## src/rtl/bcd_counter_rtl.sv

```systemverilog
// Two-digit free-running BCD counter that wraps from LIMIT back to 00.
// Any out-of-range digit or count reloads 00 on the next edge.
module bcd_counter_rtl #(
    parameter int unsigned LIMIT = 99
) (
    input  logic       clk,
    input  logic       rst,
    output logic [3:0] tens,
    output logic [3:0] units,
    output logic       tc
);

    localparam int unsigned DW  = 4;
    localparam int unsigned CW  = 8;
    localparam logic [DW-1:0] LIM_T = DW'(LIMIT / 10);
    localparam logic [DW-1:0] LIM_U = DW'(LIMIT % 10);
    localparam logic [CW-1:0] LIM_V = CW'(LIMIT);

    // A terminal count outside 1..99 cannot be represented by two BCD digits
    if (LIMIT == 0 || LIMIT > 99) begin : g_bad_limit
        $error("bcd_counter_rtl: LIMIT must be in 1..99");
    end

    logic [DW-1:0] tens_q;
    logic [DW-1:0] units_q;
    logic [DW-1:0] tens_d;
    logic [DW-1:0] units_d;
    logic [CW-1:0] count_val;
    logic          illegal;

    assign tens  = tens_q;
    assign units = units_q;

    // Terminal count decoded straight from the digit registers
    assign tc = (tens_q == LIM_T) && (units_q == LIM_U);

    // Next-count logic: wrap at LIMIT, carry on units 9, recover from illegal states
    always_comb begin
        tens_d    = tens_q;
        units_d   = units_q;
        count_val = CW'(tens_q) * CW'(10) + CW'(units_q);
        illegal   = (tens_q > DW'(9)) || (units_q > DW'(9)) || (count_val > LIM_V);
        if (illegal || tc) begin
            tens_d  = '0;
            units_d = '0;
        end else if (units_q == DW'(9)) begin
            tens_d  = tens_q + DW'(1);
            units_d = '0;
        end else begin
            units_d = units_q + DW'(1);
        end
    end

    // Digit registers with asynchronous active-low clear
    always_ff @(posedge clk or negedge rst) begin
        if (!rst) begin
            tens_q  <= '0;
            units_q <= '0;
        end else begin
            tens_q  <= tens_d;
            units_q <= units_d;
        end
    end

endmodule

```

## config.mk

```make
export PLATFORM = asap7
export DESIGN_NAME = bcd_counter_rtl
export DESIGN_NICKNAME = d
export VERILOG_FILES = /design/src/rtl/bcd_counter_rtl.sv
export SDC_FILE = /design/constraint.sdc
export NUM_CORES = 1
export LEC_CHECK = 0
export BUFFER_PORTS_ARGS = -buffer_cell BUFx4_ASAP7_75t_R
export CAP_MARGIN = 20
export CORE_AREA = 1 1 5.1 5.3
export CORNER = BC
export DETAILED_ROUTE_END_ITERATION = 6
export DIE_AREA = 0 0 6.1 6.3
export GPL_TIMING_DRIVEN = 0
export SLEW_MARGIN = 15
export SYNTH_ARGS = -nofsm -noshare
export SYNTH_HDL_FRONTEND = slang
export SYNTH_SLANG_ARGS = --single-unit
```

## constraint.sdc

```tcl
# times in ps, capacitances in fF
create_clock -name clk -period 195 [get_ports clk]
set_clock_uncertainty 20 [all_clocks]
set_input_delay 29.25 -clock clk [delete_from_list [all_inputs] [get_ports clk]]
set_output_delay 29.25 -clock clk [all_outputs]
set_load 0.5 [all_outputs]
```

==> reports/qor.yml, run 1 <==
reg2regPathDepth: 5
synth_warnings: 1
p_per_area_nw_per_um2: 9180
cp_slowest_cell: "DFFASRHQNx1"
clock_latency_ps: 28
cp-end-kind: "primary output"
period_needed_ps: 213
slew_viol_final: 0
grt_pass1_wl_um: 212
final_common_cell: "BUFx4"
synthXorXnorAreaFrac_pct: 5.01
dr.pass1.iters: 1
cts_buffers: 3
via_per_inst: 5.05
required_ps: 146
worst_pin_slew_ps: 47.6
post_synth_and_or_nand_nor_area_fraction_pct: 29.2
status: "complete, but fails checks"
crit_arrival_ps: 163
layout-drive-gt1-share_pct: 45.3
drtIter0Drc: 0
route.detailed.drc: 0
rsz0062_at_grt: "yes"
vias: 530
pin_count: 11
root_buffer: "BUFx2"
cp_num_cells: 5
crit_buf_inv: 2
avgSynthCellArea_sq_um: 0.137
ys.flop_type: "DFFASRHQNx1"
synth_fa_ha_area_share_pct: 0
place_hpwl_um: 90.1
fin_util_pct: 58.3
path_delay_family: "simple AND/OR/NAND/NOR gates"
tritoncts: "done"
critPathLaunchType: "register"
critPathMaxStageDelay_ps: 49
netlist_top_cells_area: "DFFASRHQNx1, AND3x1, AO21x1, INVx1, OA21x2"
layout.nets: 79
synth_comb_area_leader: "simple AND/OR/NAND/NOR gates"
min_path_type: "in2async"
dp_slack_ps: -13.7
r2r_start: "units[2]"
synthCells: 49
die-width_um: 6.10
synth_compound_area_share_pct: 11.5
hold_viol: 0
critPathLaunch: "units[2]"
clockBufferDepth: 2
grt_pass1_vias: 509
clk_pin_slew_ps: 12
core_sq_um: 16.4
portBuffers: 10
finalPower_mw: 0.0878
ir_drop_mv: 2.78
nFillCells: 95
rr_endpoint: "tens[3]"
ys_types: 21
drt-total-wl_um: 123
violations: "setup timing"
h-tree-depth: 1
path_max_fanout: 2
tns_ps: -17.5
synth_top_area_share_pct: 45.3
fin_crit_sh_pct: 109
die_h_um: 6.30
register_area_sq_um: 3.03
setup_violations: 1
multiInputGateArea_sq_um: 3.06
leakage_nw: 6.38
cap_violations: 0
antenna_left: 0
rows: 15
yosys.area.top_type: "DFFASRHQNx1"
mostFrequentLayoutCells: "BUFx4, INVx1, DFFASRHQNx1, TIEHIx1, AND3x1"
syn_area_sq_um: 6.69
relSlewSlack_pct: 85.1
r2r_slack_ps: 16
area_growth_pct: 42.9
ys_seq_area_share_pct: 45.3
critPathCapture: "tc"
final_cells: 105
track_usage_pct: 4.67
dp.cells: 96
worst_slack_ps: -17.5
synth_async_sr_flop_share_pct: 100
n_antenna_cell: 0
grt_max_degree: 9
path_class: "reg2out"
grt.overflow.total: 0
synth_seq_cells: 8
crit_chain: "NAND2x2, OR4x1, INVx2, AND4x2, BUFx4f"
max_freq_mhz: 4710
post_drt_wl_per_cell_um: 1.17
place_congestion: 0.491
cts_num_sinks: 8
start_util_pct: 40.8
dieArea_sq_um: 38.4
final cells by class:
cell class,count,share of cell area (%)
multi-input combinational,30,32.0
tap,30,9.15
tie,8,3.66
timing repair buffer,17,16.9
inverter,9,4.27
clock buffer,3,2.29
sequential,8,31.7
layer usage:
layer	vias to the layer above	global-route usage [%]	wire length [um]
M6	0	0	0
M7	-	0	0
M3	28	8.79	62
M1	205	-	-
M2	281	9.57	46
M4	16	1.95	7
M5	0	2.72	5
how the worst min path moves through the flow:
stage / from / endpoint / slack (ps)
floorplan: rst / tens[0] / -8
global route: rst / units[3] / 5
finish: rst / units[3] / 5
detailed placement: rst / units[3] / 14
CTS: rst / units[3] / 5
global placement: rst / units[3] / 14
state kept, by name (all words and copies together), names as in the netlist:
| name | flops |
|---|---|
| tens | 4 |
| units | 4 |
through the flow:
| stage | hold slack, ps | instance area, sq um |
|---|---|---|
| after floorplan | -7.65 | 7.00 |
| after global placement | 14.5 | 8.89 |
| after detailed placement | 14.5 | 8.89 |
| after CTS | 4.83 | 9.71 |
| after global routing | 5.37 | 9.56 |
| final | 5.39 | 9.56 |
repair_timing:
action / CTS / global route
setup buffers: 5 / 0
hold buffers: 2 / 0
hold endpoints to repair: 8 / 0
gates resized for setup: 1 / 0
pin swaps: 2 / 1
setup endpoints to repair: 1 / 1
report_power, final:
group          switching [mW]  internal (mW)
clock                  0.0210         0.0206
combinational         0.00285        0.00130
sequential                  0         0.0421
worst reg2reg max path, stage delays in order (launching register included):
cell	delay (ps)
DFFASRHQNx1	50
NAND2x2	15
OR4x1	18
BUFx3	20
AND4x2	26
OA21x2	16
synth_stat cells, drive strengths merged (2+ instances only):
cell / n
INV: 9
NAND2: 2
AND3: 7
AND2: 3
DFFASRHQN: 8
OA21: 3
AND4: 2
OR3: 4
AO21: 4
cell families after synthesis:
family	Yosys count
xor gates and xnor gates	2
AOI/OAI and AO/OA	8
and+or+nand+nor	20
other	1
DFF	8
buffers and inverters	10
No activity file was read; power rests on OpenSTA's default activity.
==> run 2, diff against run 1 <==
==> constraint.sdc (replaced) <==
# times in ps, capacitances in fF
create_clock -name clk -period 260 [get_ports clk]
set_clock_uncertainty 20 [all_clocks]
set_input_delay 39 -clock clk [delete_from_list [all_inputs] [get_ports clk]]
set_output_delay 39 -clock clk [all_outputs]
set_load 0.5 [all_outputs]
==> run 2 against run 1 <==
  * The flow now finishes without violations
  * Flip-flop and latch count did not move
  * Sequential share of layout area rose by 0.79 points
  * Non-clock buffer count fell by 3
  * Die area did not move
  * First-iteration DRC count did not move
  * Count of clock-buffer cells in the layout did not move
  * Clock power fell by 25%
  * Wire length fell by 1.6%
  * Critical path depth rose by 1
  * Register-to-register slack improved by 59 ps
  * Highest routed layer unchanged
==> reports/qor.yml, run 2 (synthesized netlist as in run 1, its figures left out) <==
r2r_start: "units[1]"
grt_max_degree: 8  # -1
vias: 517  # -2.5%
h-tree-depth: 1  # unchanged
cp_slowest_cell: "DFFASRHQNx1"
antenna_left: 0  # unchanged
via_per_inst: 5.07  # +0.42%
hold_viol: 0  # unchanged
die_h_um: 6.30  # unchanged
min_path_type: "in2async"
worst_pin_slew_ps: 48.3  # +0.723 ps
grt_pass1_wl_um: 201  # -5.2%
start_util_pct: 40.8  # unchanged
p_per_area_nw_per_um2: 7090  # -23%
portBuffers: 10  # unchanged
required_ps: 201  # +55 ps
crit_arrival_ps: 191  # +28 ps
track_usage_pct: 4.42  # -0.25 points
ir_drop_mv: 2.08  # -25%
critPathMaxStageDelay_ps: 59  # +10 ps
path_class: "reg2out"
route.detailed.drc: 0  # unchanged
cts_buffers: 3  # unchanged
whs_ps: 11.9  # +6.51 ps
max_freq_mhz: 3990
slew_viol_final: 0  # unchanged
crit_chain: "NAND2x2, OR4x1, BUFx6f, INVx2, AND4x2, BUFx4"
place_congestion: 0.491  # unchanged
dieArea_sq_um: 38.4  # unchanged
place_hpwl_um: 90.1  # unchanged
relSlewSlack_pct: 84.9  # -0.23 points
cap_violations: 0  # unchanged
n_antenna_cell: 0  # unchanged
final_common_cell: "BUFx4"
fin_crit_sh_pct: 96.3
post-cts-setup-buffers: 0  # -5
finalPower_mw: 0.0661  # -25%
critPathLaunchType: "register"
root_buffer: "BUFx2"
grt_pass1_vias: 471  # -7.5%
grt.overflow.total: 0  # unchanged
layout-drive-gt1-share_pct: 43.1  # -2.3 points
clock_latency_ps: 28  # about the same
rows: 15  # unchanged
dr.pass1.iters: 1  # unchanged
drtIter0Drc: 0  # unchanged
status: "complete, no violations"
tns_ps: 0  # +17.5 ps
critPathLaunch: "units[1]"
clockBufferDepth: 2  # unchanged
area_growth_pct: 39.4
pin_count: 11  # unchanged
r2r_slack_ps: 75  # +59 ps
tritoncts: "done"
period_needed_ps: 250
cts_num_sinks: 8  # unchanged
setup_violations: 0  # -1
drt-total-wl_um: 121  # -1.6%
rsz0062_at_grt: "no"
reg2regPathDepth: 5  # unchanged
nFillCells: 98  # +3.2%
layout.nets: 76  # -3.8%
rr_endpoint: "tens[3]"
core_sq_um: 16.4  # unchanged
leakage_nw: 6.02  # -5.5%
post_drt_wl_per_cell_um: 1.19  # +1.3%
cp-end-kind: "primary output"
mostFrequentLayoutCells: "BUFx4, INVx1, DFFASRHQNx1, TIEHIx1"
clk_pin_slew_ps: 12  # about the same
die-width_um: 6.10  # unchanged
path_max_fanout: 7  # +5
## run 2: cell types whose count changed in the layout (fill, tap and decap cells not counted)
cell / before / now
BUFx3: 5 / 0
BUFx4: 9 / 10
BUFx6f: 0 / 1
BUFx2: 5 / 6
BUFx4f: 1 / 0
## run 2: worst max-delay path by stage
stage / end / cells after the start
6_report: tc / 6
3_5_place_dp: tc / 6
5_1_grt: tc / 6
3_3_place_gp: tc / 6
2_1_floorplan: tc / 5
4_1_cts: tc / 6
## run 2: routing by layer
layer	share of wire (%)	wire (um)	vias up	global-route usage (%)
M7	0	0	-	0
M6	0	0	0	0
M4	4.1	5	16	1.83
M5	5.0	6	0	2.72
M2	40	48	279	9.14
M3	50	61	23	8.14
M1	-	-	199	-
## run 2: area by class of cell
| class | count | area [sq um] | area share [%] |
|---|---|---|---|
| Buffer | 1 | 0.146 | 1.56 |
| Clock buffer | 3 | 0.219 | 2.34 |
| Inverter | 9 | 0.408 | 4.38 |
| Multi-Input combinational cell | 30 | 3.06 | 32.8 |
| Sequential cell | 8 | 3.03 | 32.5 |
| Tap cell | 30 | 0.875 | 9.38 |
| Tie cell | 8 | 0.350 | 3.75 |
| Timing Repair Buffer | 13 | 1.24 | 13.3 |
## run 2: stage by stage
step,cells,util [%],setup WS (ps),area (sq um)
after floorplan,56,-,63.3,7.00
after global placement,96,54.2,41.4,8.89
after detailed placement,96,54.2,41.6,8.89
after CTS,102,56.9,9.24,9.33
after global routing,102,56.9,2.62,9.33
final,102,56.9,9.53,9.33
## run 2: worst max-delay path, delay by kind of cell, from the launching register on
kind | cells | cell delay [ps]
buf+inv | 3 | 40
flops | 1 | 59
simple gates | 3 | 63
## run 2: what timing repair did
action | CTS | global route
resized for setup | 0 | 0
hold buffers | 3 | 0
hold endpoints to repair | 8 | 0
## run 2: where the power goes
group / switching, mW / internal, mW / total [mW]
Combinational: 0.00220 / 0.00122 / 0.00343
Sequential: 0 / 0.0316 / 0.0316
Clock: 0.0157 / 0.0155 / 0.0311
Total: 0.0179 / 0.0482 / 0.0661
==> run 3, diff against run 2 <==
--- a/config.mk
+++ b/config.mk
@@ -5,12 +5,12 @@
 export SDC_FILE = /design/constraint.sdc
 export NUM_CORES = 1
 export LEC_CHECK = 0
-export BUFFER_PORTS_ARGS = -buffer_cell BUFx4_ASAP7_75t_R
 export CAP_MARGIN = 20
 export CORE_AREA = 1 1 5.1 5.3
 export CORNER = BC
 export DETAILED_ROUTE_END_ITERATION = 6
 export DIE_AREA = 0 0 6.1 6.3
+export DONT_BUFFER_PORTS = 1
 export GPL_TIMING_DRIVEN = 0
 export SLEW_MARGIN = 15
 export SYNTH_ARGS = -nofsm -noshare
==> run 3 against run 2 <==
  * Setup slack improved by 18 ps
  * First-iteration DRC count is the same
  * Total power is 0.21% lower
  * Die area stayed put
  * Global-route usage down 0.17 points
  * Highest routed layer unchanged
  * Largest power group unchanged
  * Sequential power about the same
  * Count of clock-buffer cells in the layout did not move
  * Wire length decreased by 5.8%
  * Largest cell class unchanged
  * Clock power rose by 1%
  * Non-clock buffer count is 10 lower
==> reports/qor.yml, run 3 (synthesized netlist as in run 1, its figures left out) <==
layout-drive-gt1-share_pct: 33.9  # -9.2 points
root_buffer: "BUFx2"
place_congestion: 0.479  # -2.4%
ir_drop_mv: 1.79  # -14%
grt_pass1_wl_um: 194  # -3.5%
grt.overflow.total: 0  # unchanged
path_class: "reg2out"
routed-wl-m4_um: 7  # +40%
route.m3.wl_um: 50  # -18%
worst_pin_slew_ps: 47.9  # -0.389 ps
rr_endpoint: "tens[3]"
rsz0062_at_grt: "no"
pin_count: 11  # unchanged
fin_crit_sh_pct: 89.4  # -7.0 points
clock_latency_ps: 28  # about the same
period_needed_ps: 232  # -18.1 ps
cts_num_sinks: 8  # unchanged
dieArea_sq_um: 38.4  # unchanged
hold_viol: 0  # unchanged
worst_slack_ps: 27.6  # +18.1 ps
p_per_area_nw_per_um2: 7940  # +12%
via_per_inst: 4.91  # -3.1%
drt-total-wl_um: 114  # -5.8%
track_usage_pct: 4.24  # -0.17 points
relSlewSlack_pct: 85.0  # +0.12 points
final_cells: 92  # -9.8%
status: "complete, no violations"
dp.cells: 86  # -10%
start_util_pct: 40.8  # unchanged
drtIter0Drc: 0  # unchanged
grt_max_degree: 9  # +1
m2_length_um: 48  # unchanged
route.detailed.drc: 0  # unchanged
layout.nets: 66  # -13%
portBuffers: 0  # -10
max_freq_mhz: 4300  # +7.8%
cts_buffers: 3  # unchanged
r2r_slack_ps: 76  # about the same
dr.pass1.iters: 1  # unchanged
finalPower_mw: 0.0660  # -0.21%
core_sq_um: 16.4  # unchanged
reg2regPathDepth: 5  # unchanged
die_h_um: 6.30  # unchanged
cp-end-kind: "primary output"
mostFrequentLayoutCells: "INVx1, DFFASRHQNx1, TIEHIx1, AND3x1, BUFx2"
r2r_start: "units[1]"
rows: 15  # unchanged
tns_ps: 0  # unchanged
post_drt_wl_per_cell_um: 1.24  # +4.5%
vias: 452  # -13%
critPathLaunchType: "register"
place_hpwl_um: 84.4  # -6.3%
slew_viol_final: 0  # unchanged
path_max_fanout: 7  # unchanged
leakage_nw: 4.71  # -22%
clockBufferDepth: 2  # unchanged
die-width_um: 6.10  # unchanged
n_antenna_cell: 0  # unchanged
setup_violations: 0  # unchanged
post_cts_resized: 0  # unchanged
required_ps: 201  # about the same
post-cts-setup-buffers: 0  # unchanged
antenna_left: 0  # unchanged
h-tree-depth: 1  # unchanged
area_growth_pct: 24.2
tritoncts: "done"
nFillCells: 102  # +4.1%
grt_pass1_vias: 431  # -8.5%
cap_violations: 0  # unchanged
dp_slack_ps: 59.1  # +17.5 ps
min_path_type: "in2async"
clk_pin_slew_ps: 11  # about the same
crit_arrival_ps: 173  # -18 ps
run 3: final cells by class:
cell class / count / area (sq um) / area share [%]
multi-input cells: 30 / 3.06 / 36.8
tie cells: 8 / 0.350 / 4.21
well taps: 30 / 0.875 / 10.5
repair buffers: 3 / 0.219 / 2.63
flip-flops and latches: 8 / 3.03 / 36.5
plain buffers: 1 / 0.146 / 1.75
clock buffers: 3 / 0.219 / 2.63
inverters: 9 / 0.408 / 4.91
run 3: how the worst max path moves through the flow:
stage	start	to	slack, ps	cells after the start
2_1_floorplan	units[1]	tc	63	5
3_3_place_gp	units[1]	tc	59	5
3_5_place_dp	units[1]	tc	59	5
4_1_cts	units[1]	tc	28	5
5_1_grt	units[1]	tc	23	5
6_report	units[1]	tc	28	5
run 3: repair_timing:
action	in CTS	in global routing
hold buffers	3	0
endpoints found under the hold margin	8	0
endpoints found under the setup margin	0	0
run 3: metal layers:
layer / share of wire, % / GRT usage, %
M7: 0 / 0
M6: 0 / 0
M5: 7.0 / 2.50
M4: 6.1 / 2.06
M3: 44 / 7.40
M2: 42 / 9.16
run 3: metrics by stage:
| stage | area [sq um] | utilization (%) | hold WS [ps] |
|---|---|---|---|
| floorplan | 7.00 | - | 2.10 |
| global placement | 7.87 | 48.0 | 2.26 |
| detailed placement | 7.87 | 48.0 | 2.27 |
| CTS | 8.31 | 50.7 | 11.0 |
| global route | 8.31 | 50.7 | 10.9 |
| finish | 8.31 | 50.7 | 10.4 |
run 3: worst max-delay path, cell delays in order, from the launching register on:
cell,delay (ps)
DFFASRHQNx1,59
NAND2x2,9
OR4x1,29
BUFx6f,17
INVx2,5
AND4x2,24
run 3: where the power goes:
group          switching, mW  internal, mW
Combinational        0.00213      0.000774
Clock                 0.0160        0.0155
Sequential                 0        0.0316
Total                 0.0182        0.0478
